### src/rtl/fifo_pop_packer_if.sv
// Interface between the fifo_v3 read port, the packer and the wide valid/ready sink.
// The master side is the packer; the slave side is the FIFO/sink environment.
interface fifo_pop_packer_if #(
  parameter int unsigned WIDTH = 32,
  parameter int unsigned RATIO = 4
);
  localparam int unsigned CNT_W = $clog2(RATIO + 1);

  logic                   flush_i;
  logic                   empty_i;
  logic [WIDTH-1:0]       data_i;
  logic                   pop_o;
  logic                   valid_o;
  logic                   ready_i;
  logic [WIDTH*RATIO-1:0] data_o;
  logic [CNT_W-1:0]       count_o;

  modport master (
    input  flush_i, empty_i, data_i, ready_i,
    output pop_o, valid_o, data_o, count_o
  );

  modport slave (
    output flush_i, empty_i, data_i, ready_i,
    input  pop_o, valid_o, data_o, count_o
  );
endinterface

### src/rtl/fifo_pop_packer.sv
// Pops narrow fifo_v3 words and packs RATIO of them into one wide valid/ready beat;
// a flush emits the partially filled beat with its lane count.
module fifo_pop_packer #(
  parameter int unsigned WIDTH = 32,
  parameter int unsigned RATIO = 4
) (
  input  logic              clk_i,
  input  logic              rst_i,
  fifo_pop_packer_if.master bus
);
  localparam int unsigned       CNT_W = $clog2(RATIO + 1);
  localparam logic [CNT_W-1:0]  LAST  = CNT_W'(RATIO - 1);

  logic [WIDTH-1:0]       lanes [RATIO-1];
  logic [CNT_W-1:0]       fill;
  logic                   fp;
  logic [WIDTH*RATIO-1:0] data_q;
  logic [CNT_W-1:0]       count_q;
  logic                   valid_q;

  logic                   out_free;
  logic                   pop;
  logic                   flush_emit;
  logic [WIDTH*RATIO-1:0] full_beat;
  logic [WIDTH*RATIO-1:0] part_beat;

  always_comb begin
    out_free   = !valid_q || bus.ready_i;
    pop        = !rst_i && !bus.empty_i && !fp && !bus.flush_i && (fill < LAST || out_free);
    flush_emit = fp && out_free;
    full_beat  = '0;
    part_beat  = '0;
    for (int unsigned k = 0; k < RATIO - 1; k++) begin
      full_beat[k*WIDTH +: WIDTH] = lanes[k];
      if (CNT_W'(k) < fill) part_beat[k*WIDTH +: WIDTH] = lanes[k];
    end
    // The last lane never lives in the buffer: it comes straight from the FIFO head.
    full_beat[(RATIO-1)*WIDTH +: WIDTH] = bus.data_i;
  end

  always_ff @(posedge clk_i) begin
    if (rst_i) begin
      fill    <= '0;
      fp      <= 1'b0;
      valid_q <= 1'b0;
      data_q  <= '0;
      count_q <= '0;
      for (int unsigned k = 0; k < RATIO - 1; k++) lanes[k] <= '0;
    end else begin
      if (valid_q && bus.ready_i) valid_q <= 1'b0;
      if (bus.flush_i && fill != '0) fp <= 1'b1;
      // A pending flush clears fp here, which also swallows a repeated flush_i.
      if (flush_emit) begin
        data_q  <= part_beat;
        count_q <= fill;
        valid_q <= 1'b1;
        fill    <= '0;
        fp      <= 1'b0;
      end else if (pop) begin
        if (fill < LAST) begin
          for (int unsigned k = 0; k < RATIO - 1; k++)
            if (CNT_W'(k) == fill) lanes[k] <= bus.data_i;
          fill <= fill + CNT_W'(1);
        end else begin
          data_q  <= full_beat;
          count_q <= CNT_W'(RATIO);
          valid_q <= 1'b1;
          fill    <= '0;
        end
      end
    end
  end

  assign bus.pop_o   = pop;
  assign bus.valid_o = valid_q;
  assign bus.data_o  = data_q;
  assign bus.count_o = count_q;
endmodule

### src/flat_wrapper.sv
// flat-port wrapper written by rule: the top's interface ports become plain ports
module fifo_pop_packer_flat 
#(
  parameter int unsigned WIDTH = 32,
  parameter int unsigned RATIO = 4
)
  (clk_i, rst_i, bus_flush_i, bus_empty_i, bus_data_i, bus_ready_i, bus_pop_o, bus_valid_o, bus_data_o, bus_count_o);
  fifo_pop_packer_if #(.WIDTH(WIDTH), .RATIO(RATIO)) bus_i ();
  input  logic clk_i;
  input  logic rst_i;
  input wire logic [$bits(bus_i.flush_i)-1:0] bus_flush_i;
  input wire logic [$bits(bus_i.empty_i)-1:0] bus_empty_i;
  input wire logic [$bits(bus_i.data_i)-1:0] bus_data_i;
  input wire logic [$bits(bus_i.ready_i)-1:0] bus_ready_i;
  output wire logic [$bits(bus_i.pop_o)-1:0] bus_pop_o;
  output wire logic [$bits(bus_i.valid_o)-1:0] bus_valid_o;
  output wire logic [$bits(bus_i.data_o)-1:0] bus_data_o;
  output wire logic [$bits(bus_i.count_o)-1:0] bus_count_o;
  assign bus_i.flush_i = bus_flush_i;
  assign bus_i.empty_i = bus_empty_i;
  assign bus_i.data_i = bus_data_i;
  assign bus_i.ready_i = bus_ready_i;
  assign bus_pop_o = bus_i.pop_o;
  assign bus_valid_o = bus_i.valid_o;
  assign bus_data_o = bus_i.data_o;
  assign bus_count_o = bus_i.count_o;
  fifo_pop_packer #(.WIDTH(WIDTH), .RATIO(RATIO)) u_core (.clk_i(clk_i), .rst_i(rst_i), .bus(bus_i));
endmodule
### config.mk
export PLATFORM = asap7
export DESIGN_NAME = fifo_pop_packer_flat
export DESIGN_NICKNAME = d
export VERILOG_FILES = /design/src/rtl/fifo_pop_packer_if.sv /design/src/rtl/fifo_pop_packer.sv /design/src/flat_wrapper.sv
export SDC_FILE = /design/constraint.sdc
export NUM_CORES = 1
export LEC_CHECK = 0
export ABC_CLOCK_PERIOD_IN_PS = 370
export BUFFER_PORTS_ARGS = -buffer_cell BUFx2_ASAP7_75t_R
export CORE_MARGIN = 1.5
export CORE_UTILIZATION = 30
export CORNER = BC
export CTS_BUF_LIST = BUFx4_ASAP7_75t_R BUFx8_ASAP7_75t_R
export DETAILED_ROUTE_END_ITERATION = 10
export SLEW_MARGIN = 40
export SYNTH_ARGS = -nofsm -noshare
export SYNTH_HDL_FRONTEND = slang
export SYNTH_SLANG_ARGS = --single-unit
### constraint.sdc
# times in ps, capacitances in fF
create_clock -name clk_i -period 370 [get_ports clk_i]
set_input_delay 0 -clock clk_i [delete_from_list [all_inputs] [get_ports clk_i]]
set_output_delay 0 -clock clk_i [all_outputs]
set_load 1 [all_outputs]
### asap7_excerpts/config.mk
# From asap7/config.mk (excerpt)
# A value set with ?= is a default, which the design's own settings replace.
export DONT_USE_CELLS          = *x1p*_ASAP7* *xp*_ASAP7*
export DONT_USE_CELLS          += SDF* ICG*
export PLACE_DENSITY ?= 0.60
export MIN_ROUTING_LAYER       ?= M2
export MIN_CLK_ROUTING_LAYER   ?= M4
export MAX_ROUTING_LAYER       ?= M7
### asap7_excerpts/tech.lef
# From asap7/lef/asap7_tech_1x_201209.lef (excerpt)
LAYER M1
  TYPE ROUTING ;
  DIRECTION VERTICAL ;
  PITCH 0.036 ;
  WIDTH 0.018 ;
END M1
LAYER M2
  TYPE ROUTING ;
  DIRECTION HORIZONTAL ;
  WIDTH 0.018 ;
  PITCH 0.045 0.036 ;
END M2
LAYER M3
  TYPE ROUTING ;
  DIRECTION VERTICAL ;
  PITCH 0.036 ;
  WIDTH 0.018 ;
END M3
LAYER M4
  TYPE ROUTING ;
  DIRECTION HORIZONTAL ;
  PITCH 0.048 ;
  WIDTH 0.024 ;
END M4
LAYER M5
  TYPE ROUTING ;
  DIRECTION VERTICAL ;
  PITCH 0.048 ;
  WIDTH 0.024 ;
END M5
LAYER M6
  TYPE ROUTING ;
  DIRECTION HORIZONTAL ;
  PITCH 0.064 ;
  WIDTH 0.032 ;
END M6
LAYER M7
  TYPE ROUTING ;
  DIRECTION VERTICAL ;
  PITCH 0.064 ;
  WIDTH 0.032 ;
  TYPE ROUTING ;
  DIRECTION VERTICAL ;
END M7
# From asap7/lef/asap7sc7p5t_28_R_1x_220121a.lef (excerpt)
SITE asap7sc7p5t
  CLASS CORE ;
  SIZE 0.054 BY 0.270 ;
END asap7sc7p5t
### asap7_excerpts/setRC.tcl
# From asap7/setRC.tcl (excerpt)
# kohm/um and fF/um, for estimates until the routed wires are extracted.
set_layer_rc -layer M2 -resistance 4.62311E-02 -capacitance 1.84542E-01
set_layer_rc -layer M3 -resistance 3.63251E-02 -capacitance 1.53955E-01
set_layer_rc -layer M4 -resistance 2.03083E-02 -capacitance 1.89434E-01
set_layer_rc -layer M5 -resistance 1.93005E-02 -capacitance 1.71593E-01
set_layer_rc -layer M6 -resistance 1.18619E-02 -capacitance 1.76146E-01
set_layer_rc -layer M7 -resistance 1.25311E-02 -capacitance 1.47030E-01
set_wire_rc -signal -resistance 3.23151E-02 -capacitance 1.73323E-01
set_wire_rc -clock -resistance 5.13971E-02 -capacitance 1.44549E-01
### asap7_excerpts/cells.lib
/* Excerpt of the cell library that the flow read, with its values unchanged. Cells: for some kinds
   of gate, the type with the most total area after synthesis of the first run. It also covers part
   of the worst setup path after synthesis of the first run. Delay tables are given for some arcs of
   that path, cut to the rows and columns near its slews and loads. Further tables are examples,
   with their first few index points only. Units and nominal conditions, the same in each file, are
   given once. Other cells, attributes and tables are omitted. */
/* asap7/lib/NLDM/asap7sc7p5t_AO_RVT_FF_nldm_211120.lib.gz */
library (asap7sc7p5t_AO_RVT_FF_nldm_211120) {
  delay_model : table_lookup;
  capacitive_load_unit (1,ff);
  leakage_power_unit : "1pW";
  time_unit : "1ps";
  voltage_unit : "1V";
  nom_temperature : 0;
  nom_voltage : 0.77;
  operating_conditions (PVT_0P77V_0C) {
    process : 1;
    temperature : 0;
    voltage : 0.77;
  }
  lu_table_template (delay_template_7x7_x1) {
    variable_1 : input_net_transition;
    variable_2 : total_output_net_capacitance;
  }
  power_lut_template (power_template_7x7_x1) {
    variable_1 : input_transition_time;
    variable_2 : total_output_net_capacitance;
  }
  cell (AOI211x1_ASAP7_75t_R) {
    area : 0.17496;
    leakage_power () {
      value : 49.4074;
    }
    pin (Y) {
      direction : output;
      function : "(!A1 * !B * !C) + (!A2 * !B * !C)";
      timing () {
        related_pin : "A2";
        timing_sense : negative_unate;
        timing_type : combinational;
        cell_rise (delay_template_7x7_x1) {
          index_1 ("5, 10");
          index_2 ("0.72, 1.44");
          values ( \
            "9.44511, 12.2701", \
            "10.3902, 13.2441" \
          );
        }
      }
      internal_power () {
        related_pin : "C";
        when : "(!A1 * !A2 * !B)";
        rise_power (power_template_7x7_x1) {
          index_1 ("5, 10");
          index_2 ("0.72, 1.44");
          values ( \
            "0.29135, 0.29643", \
            "0.284851, 0.288301" \
          );
        }
      }
    }
    pin (A1) {
      direction : input;
      capacitance : 0.91577;
    }
    pin (A2) {
      direction : input;
      capacitance : 0.997;
    }
    pin (B) {
      direction : input;
      capacitance : 0.975073;
    }
    pin (C) {
      direction : input;
      capacitance : 1.05968;
    }
  }
}
/* asap7/lib/NLDM/asap7sc7p5t_INVBUF_RVT_FF_nldm_220122.lib.gz */
library (asap7sc7p5t_INVBUF_RVT_FF_nldm_211120) {
  lu_table_template (delay_template_7x7_x1) {
    variable_1 : input_net_transition;
    variable_2 : total_output_net_capacitance;
  }
  cell (BUFx12f_ASAP7_75t_R) {
    area : 0.26244;
    pin (Y) {
      direction : output;
      function : "A";
      timing () {
        related_pin : "A";
        timing_sense : positive_unate;
        timing_type : combinational;
        cell_fall (delay_template_7x7_x1) {
          index_1 ("5, 10");
          index_2 ("5.76, 11.52, 23.04, 46.08");
          values ( \
            "12.252, 13.9989, 16.9135, 22.1278", \
            "13.8548, 15.603, 18.5397, 23.7199" \
          );
        }
      }
    }
    pin (A) {
      direction : input;
      capacitance : 2.60175;
    }
  }
  cell (BUFx6f_ASAP7_75t_R) {
    area : 0.1458;
    pin (Y) {
      direction : output;
      function : "A";
      timing () {
        related_pin : "A";
        timing_sense : positive_unate;
        timing_type : combinational;
        cell_fall (delay_template_7x7_x1) {
          index_1 ("5, 10, 20, 40");
          index_2 ("2.88, 5.76, 11.52, 23.04");
          values ( \
            "11.6621, 13.293, 16.0337, 20.8956", \
            "13.3651, 14.9841, 17.745, 22.5971", \
            "16.4406, 18.0847, 20.795, 25.6444", \
            "20.8547, 22.59, 25.426, 30.38" \
          );
        }
      }
    }
    pin (A) {
      direction : input;
      capacitance : 1.33316;
    }
  }
  cell (INVx1_ASAP7_75t_R) {
    area : 0.04374;
    leakage_power () {
      value : 32.6162;
    }
    pin (Y) {
      direction : output;
      function : "!A";
    }
    pin (A) {
      direction : input;
      capacitance : 0.683716;
    }
  }
}
/* asap7/lib/NLDM/asap7sc7p5t_OA_RVT_FF_nldm_211120.lib.gz */
library (asap7sc7p5t_OA_RVT_FF_nldm_211120) {
  cell (OA21x2_ASAP7_75t_R) {
    area : 0.10206;
    leakage_power () {
      value : 118.393;
    }
    pin (Y) {
      direction : output;
      function : "(A1 * B) + (A2 * B)";
    }
    pin (A1) {
      direction : input;
      capacitance : 0.618357;
    }
    pin (A2) {
      direction : input;
      capacitance : 0.64849;
    }
    pin (B) {
      direction : input;
      capacitance : 0.636321;
    }
  }
}
/* asap7/lib/NLDM/asap7sc7p5t_SIMPLE_RVT_FF_nldm_211120.lib.gz */
library (asap7sc7p5t_SIMPLE_RVT_FF_nldm_250407) {
  lu_table_template (delay_template_7x7) {
    variable_1 : input_net_transition;
    variable_2 : total_output_net_capacitance;
  }
  cell (AND2x2_ASAP7_75t_R) {
    area : 0.08748;
    pin (Y) {
      direction : output;
      function : "(A * B)";
      timing () {
        related_pin : "B";
        timing_sense : positive_unate;
        timing_type : combinational;
        cell_fall (delay_template_7x7) {
          index_1 ("20, 40, 80");
          index_2 ("1.44, 2.88");
          values ( \
            "18.7696, 20.9977", \
            "23.5796, 25.9486", \
            "30.38, 32.9329" \
          );
        }
      }
    }
    pin (A) {
      direction : input;
      capacitance : 0.565527;
    }
    pin (B) {
      direction : input;
      capacitance : 0.577011;
    }
  }
  cell (OR2x2_ASAP7_75t_R) {
    area : 0.08748;
    pin (Y) {
      direction : output;
      function : "(A) + (B)";
      timing () {
        related_pin : "A";
        timing_sense : positive_unate;
        timing_type : combinational;
        cell_fall (delay_template_7x7) {
          index_1 ("5, 10");
          index_2 ("1.44, 2.88, 5.76");
          values ( \
            "16.6202, 19.0773, 23.1727", \
            "17.8061, 20.2612, 24.362" \
          );
        }
      }
    }
    pin (A) {
      direction : input;
      capacitance : 0.574119;
    }
    pin (B) {
      direction : input;
      capacitance : 0.572042;
    }
  }
  cell (OR5x1_ASAP7_75t_R) {
    area : 0.11664;
    pin (Y) {
      direction : output;
      function : "(A) + (B) + (C) + (D) + (E)";
      timing () {
        related_pin : "E";
        timing_sense : positive_unate;
        timing_type : combinational;
        cell_fall (delay_template_7x7) {
          index_1 ("10, 20, 40");
          index_2 ("2.88, 5.76");
          values ( \
            "40.6736, 49.1681", \
            "42.1233, 50.6051", \
            "44.5211, 53.0345" \
          );
        }
      }
    }
    pin (A) {
      direction : input;
      capacitance : 0.56734;
    }
    pin (B) {
      direction : input;
      capacitance : 0.522478;
    }
    pin (C) {
      direction : input;
      capacitance : 0.520474;
    }
    pin (D) {
      direction : input;
      capacitance : 0.52088;
    }
    pin (E) {
      direction : input;
      capacitance : 0.561649;
    }
  }
}
/* asap7/lib/NLDM/asap7sc7p5t_SEQ_RVT_FF_nldm_220123.lib */
library (asap7sc7p5t_SEQ_RVT_FF_nldm_220123) {
  lu_table_template (delay_template_7x7) {
    variable_1 : input_net_transition;
    variable_2 : total_output_net_capacitance;
  }
  power_lut_template (passive_power_template_7x1) {
    variable_1 : input_transition_time;
  }
  cell (DFFHQNx1_ASAP7_75t_R) {
    area : 0.2916;
    leakage_power () {
      value : 150.698;
    }
    pin (QN) {
      direction : output;
      function : "IQN";
      timing () {
        related_pin : "CLK";
        timing_sense : non_unate;
        timing_type : rising_edge;
        cell_fall (delay_template_7x7) {
          index_1 ("5, 10");
          index_2 ("0.72, 1.44");
          values ( \
            "32.221, 35.789", \
            "33.746, 37.3171" \
          );
        }
      }
    }
    pin (CLK) {
      direction : input;
      capacitance : 0.52201;
      internal_power () {
        when : "(!D * !QN)";
        fall_power (passive_power_template_7x1) {
          index_1 ("5, 10");
          values ( \
            "0.729938, 0.724046" \
          );
        }
      }
    }
    pin (D) {
      direction : input;
      capacitance : 0.62135;
    }
    ff (IQN,IQNN) {
      clocked_on : "CLK";
      next_state : "!D";
    }
  }
}
### Cells and area after synthesis of the first run, for the excerpt's cell types

Cells by type
* DFFHQNx1: number 231, area 67.360 um^2
* AOI211x1: number 96, area 16.796 um^2
* OA21x2: number 99, area 10.104 um^2
* INVx1: number 170, area 7.436 um^2
* AND2x2: number 38, area 3.324 um^2
* OR2x2: number 35, area 3.062 um^2
* BUFx12f: number 3, area 0.787 um^2
* BUFx6f: number 3, area 0.437 um^2
* OR5x1: number 1, area 0.117 um^2
* other types (14): number 327, area 29.933 um^2
* all cells: number 1003, area 139.356 um^2

### Cell delays on the worst setup path before layout of the first run

OpenSTA, ideal clock, no wires.

* path type: reg2reg
* launch clock arrival: 0.0 ps

Arcs
* DFFHQNx1: timing arc CLK -> QN, edge in and out rise -> fall, slew at the input 0.0 ps, output load 1.33 fF, cell delay 33.7 ps, arrival at the output 33.7 ps
* BUFx6f: timing arc A -> Y, edge in and out fall -> fall, slew at the input 16.7 ps, output load 5.36 fF, cell delay 16.8 ps, arrival at the output 50.5 ps
* OR2x2: timing arc A -> Y, edge in and out fall -> fall, slew at the input 8.2 ps, output load 2.44 fF, cell delay 19.1 ps, arrival at the output 69.6 ps
* OR5x1: timing arc E -> Y, edge in and out fall -> fall, slew at the input 10.5 ps, output load 4.02 fF, cell delay 44.1 ps, arrival at the output 113.7 ps
* AND2x2: timing arc B -> Y, edge in and out fall -> fall, slew at the input 28.0 ps, output load 1.33 fF, cell delay 20.5 ps, arrival at the output 134.3 ps
* BUFx6f: timing arc A -> Y, edge in and out fall -> fall, slew at the input 7.5 ps, output load 7.45 fF, cell delay 15.0 ps, arrival at the output 149.2 ps
* BUFx12f: timing arc A -> Y, edge in and out fall -> fall, slew at the input 9.7 ps, output load 12.66 fF, cell delay 15.8 ps, arrival at the output 165.0 ps
* BUFx12f: timing arc A -> Y, edge in and out fall -> fall, slew at the input 9.9 ps, output load 9.97 fF, cell delay 15.1 ps, arrival at the output 180.1 ps
* AOI211x1: timing arc A2 -> Y, edge in and out fall -> rise, slew at the input 8.6 ps, output load 0.62 fF, cell delay 9.7 ps, arrival at the output 189.9 ps

* data arrival time: 189.9 ps
* data required time: 356.4 ps
* slack: 166.5 ps

==> results of run 1 <==
worst min-delay path, stage by stage:
cell	delay [ps]
BUFx2	10
BUFx2	12
BUFx2	16
OA211x2	17
AO21x1	10
area by class of cell:
cell class	instances	area (µm²)	share of cell area, %
inverters	170	7.436	4.439
well taps	158	4.607	2.751
multi-input cells	517	57.71	34.45
clock inverters	5	0.2916	0.1741
flip-flops and latches	231	67.36	40.22
clock buffers	40	6.488	3.874
repair buffers	312	23.61	14.09
cell usage in the layout, fill, tap and decap left out:
| master | netlist | layout |
|---|---|---|
| AND5x1 | 2 | 1 |
| OR3x1 | 2 | 2 |
| NAND2x1 | 1 | 1 |
| BUFx16f | 0 | 1 |
| AND2x4 | 0 | 1 |
| AND3x1 | 2 | 2 |
| OA211x2 | 65 | 65 |
| OR2x2 | 35 | 35 |
| AOI21x1 | 1 | 1 |
| BUFx3 | 7 | 7 |
| DFFHQNx1 | 231 | 231 |
| BUFx4 | 0 | 7 |
| AND4x1 | 1 | 1 |
| AND2x2 | 38 | 37 |
| AO32x1 | 1 | 1 |
| OR5x1 | 1 | 1 |
| NOR2x1 | 70 | 70 |
| BUFx6f | 3 | 7 |
| AO31x2 | 2 | 2 |
| BUFx2 | 72 | 297 |
| BUFx8 | 0 | 33 |
| OAI21x1 | 2 | 2 |
| INVx1 | 170 | 170 |
| AO21x1 | 99 | 99 |
| AOI211x1 | 96 | 96 |
| OA21x2 | 99 | 99 |
| INVx2 | 0 | 5 |
| AND5x2 | 0 | 1 |
worst min path at each step:
stage,to,depth (start not counted)
floorplan,u_core.fp,3
global route,u_core.lanes[0][62],5
CTS,u_core.lanes[0][62],5
detailed placement,u_core.fp,4
global placement,u_core.fp,4
finish,u_core.lanes[0][48],5
routing by layer:
metal  global-route usage [%]  vias to the layer above
M4                      2.264                      155
M3                      12.23                      449
M7                          0                        -
M5                      2.136                        0
M1                          -                     3824
M6                          0                        0
M2                      16.71                     5114
sequential cells by signal, summed over array words and instances, names as in the netlist:
name                flops
u_core.bus.data_o     128
u_core.lanes           96
u_core.bus.count_o      3
u_core.fill             2
u_core.bus.valid_o      1
u_core.fp               1
cell families (layout without fill, tap and decap cells):
family / after synthesis / in the layout / synth area share, %
DFF: 231 / 231 / 48.34
buffers and inverters: 255 / 527 / 10.42
and+or+nand+nor: 152 / 152 / 9.615
AOI/OAI and AO/OA: 365 / 365 / 31.63
per-stage QoR:
| stage | worst slack (ps) | hold WS [ps] | area (µm²) | util, % |
|---|---|---|---|---|
| after floorplan | 166.5 | 12.47 | 139.4 | - |
| after global placement | 88.39 | 28.42 | 151.1 | 32.95 |
| after detailed placement | 84.44 | 28.50 | 151.1 | 32.95 |
| after CTS | 105.9 | 0.01659 | 167.2 | 36.47 |
| after global routing | 77.79 | 0.3570 | 167.5 | 36.54 |
| final | 84.01 | 3.356 | 167.5 | 36.54 |
report_power, final:
| part | internal (mW) | switching [mW] |
|---|---|---|
| combinational | 0.103 | 0.111 |
| clock | 0.449 | 0.338 |
| sequential | 1.00 | 0.0262 |
| total | 1.55 | 0.475 |
==> impl_metrics.tcl, run 1 <==
set metrics [dict create \
    cp_num_buf_inv 2 \
    cp.required_ps 419 \
    io_pins 170 \
    grt_usage_pct 6.777 \
    hold_buffers 128 \
    drt_iter0_drc 155 \
    clk_latency_ps 62 \
    n_antenna_cell 0 \
    rrSetupSlack_ps 84 \
    htreeDepth 1 \
    final_cells 1433 \
    numCtsBuffers 26 \
    hpwl_mm 2.324 \
    synthArstFlopShare_pct 0 \
    drt-m2-wl_mm 1.539 \
    cp_max_fo 34 \
    cts_setup_buffers 0 \
    startpoint "u_core.fill[1]" \
    place.gp.congestion 0.5308 \
    syn_nets 1040 \
    grt_overflow 0 \
    synth_ff_type "DFFHQNx1" \
    rows 79 \
    rr_worst_depth 6 \
    p_leak_nw 107.7 \
    wl_per_cell_um 2.433 \
    cap_violations 0 \
    slowest_stage "DFFHQNx1" \
    r2r-end "u_core.bus.data_o[67]" \
    drt_wl_total_mm 3.487 \
    ctsResizeCount 0 \
    crit_end "u_core.bus.data_o[67]" \
    drc 0 \
    ys_warn_count 1 \
    min_period_ps 286.0 \
    netlist.area_leader.share_pct 48.34 \
    die_h_um 24.55 \
    status "finished, final reports clean" \
    syn_avg_cell_area_um2 0.1389 \
    layout.nets 1295 \
    max_freq_mhz 3497 \
    top_layer_used "M5" \
    crit_type "flop to flop" \
    ys_seq_elements 231 \
    seq_area_frac_synth_pct 48.34 \
    rsz0062_at_grt "false" \
    path_depth 6 \
    wl_m4_um 286 \
    grt_pass1_vias 9088 \
    fin_skew_ps 3.798 \
    setup_viol 0 \
    power.total_mw 2.028 \
    wl_m3_mm 1.500 \
    cts_tree "built" \
    grt_pass1_wl_mm 5.312 \
    yosysMostFrequentCell "DFFHQNx1" \
    cp_cell_sequence "OR2x2, OR5x1, AND2x4, BUFx16f, BUFx6f, AOI211x1" \
    fp.dieW_um 24.55 \
    first_pass_iters 2 \
    worst_pin_slew_ps 164.6 \
    peakVddDrop_mv 2.783 \
    drive_gt1_share_pct 46.82 \
    yosys-top-cells-count "231 x DFFHQNx1, 170 x INVx1, 99 x AO21x1, 99 x OA21x2, 96 x AOI211x1" \
    grt_max_degree 100 \
    via_per_inst 6.659 \
    r2r-start "u_core.fill[1]" \
    synth_area_um2 139.4 \
    syn_to_final_growth_pct 20.19 \
    cts_root_buffer "BUFx8" \
    p_per_area_mw_per_mm2 12110 \
    fin_setup_tns_ps 0 \
    design.core.area_um2 458.4 \
    ant_nets 0 \
    period_share_pct 77.29 \
    die-area_um2 602.8 \
    crit_path_start_kind "flop" \
    critPathMaxStageDelay_ps 54 \
    synthTopCellsByArea "DFFHQNx1 48%, AOI211x1 12%, OA21x2 7.3%" \
    synth_cells 1003 \
    arrival_ps 335 \
    relSlewSlack_pct 48.56 \
    hold_viol_final 0 \
    holdCritStartpoint "bus_data_i[16]" \
    hp-class "input pin to flop" \
    synth_cell_type_count 23 \
    clock_sinks 231 \
    slew_violations 0 \
    cpLargestDelayFamily "simple AND/OR/NAND/NOR gates" \
    endpoint_kind "flop" \
    port_buffers 169 \
    yosysTopAreaCell "DFFHQNx1" \
    dp_cells 1259 \
    route.vias.total 9542 \
    cts.path.max_buffers 3 \
    path_clk_slew_ps 13 \
    initial_core_util_pct 30.40 \
    fill_cells 2197 \
]
No activity file was read; power rests on OpenSTA's default activity.
==> run 2, diff against run 1 <==
--- a/config.mk
+++ b/config.mk
@@ -5,7 +5,7 @@
 export SDC_FILE = /design/constraint.sdc
 export NUM_CORES = 1
 export LEC_CHECK = 0
-export ABC_CLOCK_PERIOD_IN_PS = 370
+export ABC_CLOCK_PERIOD_IN_PS = 250
 export BUFFER_PORTS_ARGS = -buffer_cell BUFx2_ASAP7_75t_R
 export CORE_MARGIN = 1.5
 export CORE_UTILIZATION = 30
==> constraint.sdc (replaced) <==
# times in ps, capacitances in fF
create_clock -name clk_i -period 250 [get_ports clk_i]
set_input_delay 0 -clock clk_i [delete_from_list [all_inputs] [get_ports clk_i]]
set_output_delay 0 -clock clk_i [all_outputs]
set_load 1 [all_outputs]
==> run 2 against run 1 <==
  * First-iteration DRC count up 24%
  * Worst hold slack better by 6.7 ps
  * Via count up 1.6%
  * Sequential cell count unchanged
  * Worst setup slack worse by 52 ps
  * Power up 55%
  * Critical path depth down 1
  * Final area up 2.1%
  * Die area unchanged
  * Clock skew up 0.32 ps
==> impl_metrics.tcl, run 2 (synthesized netlist as in run 1, its figures left out) <==
set metrics [dict create \
    rsz0062_at_grt "false" \
    slowest_stage "DFFHQNx1" \
    cp.required_ps 310 \
    max_freq_mhz 4593 \
    numCtsBuffers 28 \
    drt_iter0_drc 192 \
    cp_num_buf_inv 1 \
    rr_worst_depth 5 \
    drive_gt1_share_pct 48.28 \
    clock_sinks 231 \
    port_buffers 169 \
    largest_reg_flops 128 \
    n_antenna_cell 0 \
    power.total_mw 3.139 \
    grt_max_degree 67 \
    wl_per_cell_um 2.366 \
    p_per_area_mw_per_mm2 18350 \
    crit_top_cell "OR2x2" \
    wl_m3_mm 1.508 \
    via_per_inst 6.598 \
    fin_setup_tns_ps 0 \
    path_clk_slew_ps 12 \
    place.gp.congestion 0.5354 \
    htreeDepth 1 \
    grt_pass1_wl_mm 5.306 \
    cpLargestDelayFamily "simple AND/OR/NAND/NOR gates" \
    die-area_um2 602.8 \
    syn_to_final_growth_pct 22.78 \
    initial_core_util_pct 30.40 \
    fill_cells 2226 \
    clk_latency_ps 64 \
    layout.nets 1326 \
    io_pins 170 \
    route.vias.total 9692 \
    hold_viol_final 0 \
    layout_commonest_cell "BUFx2" \
    fin_skew_ps 4.114 \
    mostFrequentLayoutCells "315 x BUFx2, 231 x DFFHQNx1, 170 x INVx1" \
    cp_max_fo 33 \
    fp.dieW_um 24.55 \
    period_share_pct 87.08 \
    status "finished, final reports clean" \
    p_leak_nw 110.7 \
    wl_m4_um 309 \
    design.core.area_um2 458.4 \
    cp_cell_sequence "OR2x2, OR5x1, BUFx3, OR2x2, OA211x2" \
    grt_pass1_vias 9324 \
    grt_usage_pct 6.713 \
    setup_viol 0 \
    drt_wl_total_mm 3.476 \
    cap_violations 0 \
    cts.path.max_buffers 3 \
    hp-class "input pin to flop" \
    slew_violations 0 \
    cts_tree "built" \
    arrival_ps 278 \
    drc 0 \
    first_pass_iters 4 \
    relSlewSlack_pct 63.12 \
    die_h_um 24.55 \
    min_period_ps 217.7 \
    drt-m2-wl_mm 1.495 \
    ant_nets 0 \
    cts_root_buffer "BUFx8" \
    endpoint_kind "flop" \
    critPathMaxStageDelay_ps 52 \
    worst_pin_slew_ps 118.0 \
    path_depth 5 \
    crit_type "flop to flop" \
    crit_path_start_kind "flop" \
    peakVddDrop_mv 5.791 \
    min_path_cells 6 \
    rows 79 \
    hpwl_mm 2.343 \
    grt_overflow 0 \
]
[run 2: cell types whose count changed in the layout (fill, tap and decap cells not counted), moves of 2 or more]
cell,previous run,this run
BUFx2,297,315
BUFx6f,7,14
INVx2,5,1
INVx3,0,3
BUFx8,33,38
BUFx4,7,9
BUFx3,7,12
[run 2: worst paths after layout]
kind                                          endpoint  slack [ps]             startpoint
worst min-delay path               u_core.lanes[0][42]          10         bus_data_i[10]
worst max register to register  u_core.bus.data_o[109]          32         u_core.fill[0]
worst max-delay path            u_core.bus.data_o[109]          32         u_core.fill[0]
worst min register to register   u_core.bus.data_o[82]          40  u_core.bus.data_o[82]
[run 2: through the flow]
step | setup WS (ps) | hold slack (ps) | cells | utilization (%) | area [µm²]
floorplan | 46.55 | 12.47 | 1003 | - | 139.4
global placement | 33.68 | 28.06 | 1271 | 33.27 | 152.5
detailed placement | 33.27 | 28.59 | 1271 | 33.27 | 152.5
CTS | 32.21 | 3.778 | 1469 | 37.32 | 171.1
global route | 26.11 | 7.370 | 1469 | 37.32 | 171.1
finish | 32.29 | 10.10 | 1469 | 37.32 | 171.1
[run 2: worst register-to-register path: stages, from the launching register on]
cell and delay, ps:
DFFHQNx1 52, OR2x2 26, OR5x1 38, BUFx3 30
OR2x2 42, OA211x2 27
[run 2: repair_timing]
action	CTS	global route
hold buffers	146	0
endpoints found under the hold margin	135	0
setup buffers	0	0
resized for setup	0	0
[run 2: cell type report]
type | count | area, µm² | area share (%)
well taps | 158 | 4.607 | 2.693
flip-flops and latches | 231 | 67.36 | 39.37
multi-input cells | 517 | 57.71 | 33.73
repair buffers | 341 | 26.05 | 15.23
clock inverters | 5 | 0.3645 | 0.2130
clock buffers | 47 | 7.567 | 4.423
inverters | 170 | 7.436 | 4.346
[run 2: power by group]
| group | leakage, nW | switching, mW | internal [mW] |
|---|---|---|---|
| sequential | 38.0 | 0.0385 | 1.48 |
| combinational | 66.1 | 0.165 | 0.159 |
| clock | 6.71 | 0.520 | 0.774 |
[run 2: layer usage]
metal / global-route usage [%] / share of wire, %
M7: 0 / 0
M6: 0 / 0
M5: 2.215 / 4.7
M4: 2.497 / 8.9
M3: 12.38 / 43
M2: 15.91 / 43
==> run 3, diff against run 2 <==
--- a/config.mk
+++ b/config.mk
@@ -5,6 +5,7 @@
 export SDC_FILE = /design/constraint.sdc
 export NUM_CORES = 1
 export LEC_CHECK = 0
+export ABC_AREA = 1
 export ABC_CLOCK_PERIOD_IN_PS = 250
 export BUFFER_PORTS_ARGS = -buffer_cell BUFx2_ASAP7_75t_R
 export CORE_MARGIN = 1.5
==> run 3 against run 2 <==
  * Area after synthesis up 24%
  * Worst hold slack worse by 7.2 ps
  * Worst setup slack worse by 23 ps
  * Die area up 21%
  * Power down 1.8%
  * Combinational power increased by 6.5%
  * Sequential cell count unchanged
  * Clock power hardly changed
  * Critical path type unchanged
==> impl_metrics.tcl, run 3 <==
set metrics [dict create \
    status "finished, final reports clean" \
    netlist.area_leader.share_pct 39.03 \
    die-area_um2 728.1 \
    grt_overflow 0 \
    yosysMostFrequentCell "INVx1" \
    cp_max_fo 94 \
    syn_to_final_growth_pct 21.93 \
    max_freq_mhz 4155 \
    yosys-top-cells-count "236 x INVx1, 231 x DFFHQNx1, 228 x AOI21x1, 160 x OAI21x1, 130 x NAND3x1" \
    critPathMaxStageDelay_ps 44 \
    drt_wl_total_mm 4.284 \
    syn_avg_cell_area_um2 0.1306 \
    cap_violations 0 \
    largest_reg_flops 128 \
    cts_tree "built" \
    peakVddDrop_mv 3.558 \
    synth_cells 1321 \
    io_pins 170 \
    syn_nets 1358 \
    drt_iter0_drc 218 \
    yosysTopAreaCell "DFFHQNx1" \
    p_seq_share_pct 48.0 \
    grt_pass1_wl_mm 6.565 \
    layout.nets 1698 \
    cp_cell_sequence "NOR2x2, NOR2x2, BUFx24, AOI21x1, OAI21x1, AOI21x1" \
    power.switching_mw 0.7719 \
    synth_ff_type "DFFHQNx1" \
    ys_seq_elements 231 \
    synthArstFlopShare_pct 0 \
    hp-class "input pin to flop" \
    relSlewSlack_pct 32.14 \
    fin_skew_ps 4.511 \
    pwr-share-comb_pct 11.2 \
    grt_usage_pct 7.037 \
    fin_setup_tns_ps 0 \
    place.gp.congestion 0.5574 \
    grt_max_degree 95 \
    ctsResizeCount 0 \
    synthTopCellsByArea "DFFHQNx1 39%, AOI21x1 15%, NAND3x1 12%" \
    ys_warn_count 1 \
    drive_gt1_share_pct 28.83 \
    clock_sinks 231 \
    hpwl_mm 3.014 \
    cts.path.max_buffers 3 \
    slowest_stage "DFFHQNx1" \
    first_pass_iters 4 \
    arrival_ps 291 \
    dp_cells 1601 \
    die_h_um 26.98 \
    initial_core_util_pct 30.36 \
    switching_share_pct 25.04 \
    port_buffers 169 \
    via_per_inst 6.585 \
    cp.required_ps 301 \
    crit_path_start_kind "flop" \
    setup_viol 0 \
    final_cells 1855 \
    seq_area_frac_synth_pct 39.03 \
    cts_root_buffer "BUFx8" \
    design.core.area_um2 568.4 \
    endpoint_kind "flop" \
    htreeDepth 1 \
    synth_area_um2 172.6 \
    clk_latency_ps 65 \
    crit_type "flop to flop" \
    p_per_area_mw_per_mm2 14650 \
    p_leak_nw 131.1 \
    rrSetupSlack_ps 9 \
    mostFrequentLayoutCells "369 x BUFx2, 236 x INVx1, 230 x DFFHQNx1" \
    path_clk_slew_ps 12 \
    period_share_pct 96.28 \
    rows 88 \
    ant_nets 0 \
    pwr-share-clk_pct 40.8 \
    slew_violations 0 \
    hold_viol_final 0 \
    rsz0062_at_grt "false" \
    min_period_ps 240.7 \
    drc 0 \
    route.vias.total 12220 \
    worst_pin_slew_ps 217.2 \
    fp.dieW_um 26.98 \
    layout_commonest_cell "BUFx2" \
    n_antenna_cell 0 \
    numCtsBuffers 28 \
    p_int_mw 2.310 \
    wl_per_cell_um 2.309 \
    grt_pass1_vias 11440 \
    synth_cell_type_count 21 \
]
## run 3: cell types whose count changed after synthesis, moves of 63 or more
cell and change:
AO21x1 -63, AOI211x1 -96, AOI21x1 +227, INVx1 +66
NAND2x1 +73, NAND3x1 +130, OA211x2 -65, OA21x2 -95
OAI21x1 +158
## run 3: cells by family after synthesis
kind of cell	after synthesis	share of synthesized area [%]
buffers and inverters	349	11.02
AND/OR/NAND/NOR	313	21.66
flip-flops	231	39.03
AO/OA/AOI/OAI	428	28.29
## run 3: power by group through the flow
stage	registers [mW]	logic [mW]	clock network (mW)
CTS	1.48	0.341	1.28
global placement	1.52	0.294	0
detailed placement	1.52	0.295	0
finish	1.48	0.345	1.26
floorplan	1.52	0.242	0
global route	1.48	0.361	1.32
## run 3: critical path: cells and delay by family, from the launching register on
family                 cells  cell delay, ps
DFF                        1              44
buffers and inverters      1              28
AOI/OAI and AO/OA          3              58
and+or+nand+nor            2              30
## run 3: final cells by class
class                      count  area, µm²
sequential                   231      67.37
timing repair buffer         420      33.64
tap                          176      5.132
clock buffer                  45      7.217
clock inverter                 3     0.2479
inverter                     239      10.54
multi-input combinational    741      86.27
fill                        2593      358.0
## run 3: timing repair
action	in CTS	in global routing
hold buffers	200	1
setup buffers	0	3
setup endpoints to repair	0	19
hold endpoints to repair	183	1
## run 3: stage by stage
step           utilization (%)  hold WS, ps  area, µm²  power, mW  setup WS, ps
4_1_cts                  36.85      0.09796      209.4      3.098         24.61
2_1_floorplan                -        4.407      172.6      1.758         54.22
5_1_grt                  37.02       0.2854      210.4      3.163         7.877
3_5_place_dp             32.97        20.30      187.4      1.817         29.16
6_report                 37.02        2.887      210.4      3.082         9.309
3_3_place_gp             32.97        20.17      187.4      1.817         29.23
## run 3: final timing paths
kind | cells after the start | from | end
hold / removal | 6 | bus_data_i[1] | u_core.lanes[0][33]
setup / recovery | 6 | u_core.bus.valid_o | u_core.bus.data_o[48]
hold reg to reg | 1 | u_core.lanes[0][31] | u_core.lanes[0][31]
setup reg to reg | 6 | u_core.bus.valid_o | u_core.bus.data_o[48]
## run 3: layer usage
layer	track usage, %	routed length, µm	vias up
M7	0	0	-
M5	1.920	161	0
M3	13.24	1954	498
M1	-	-	4869
M4	2.344	345	147
M6	0	0	0
M2	16.91	1823	6702
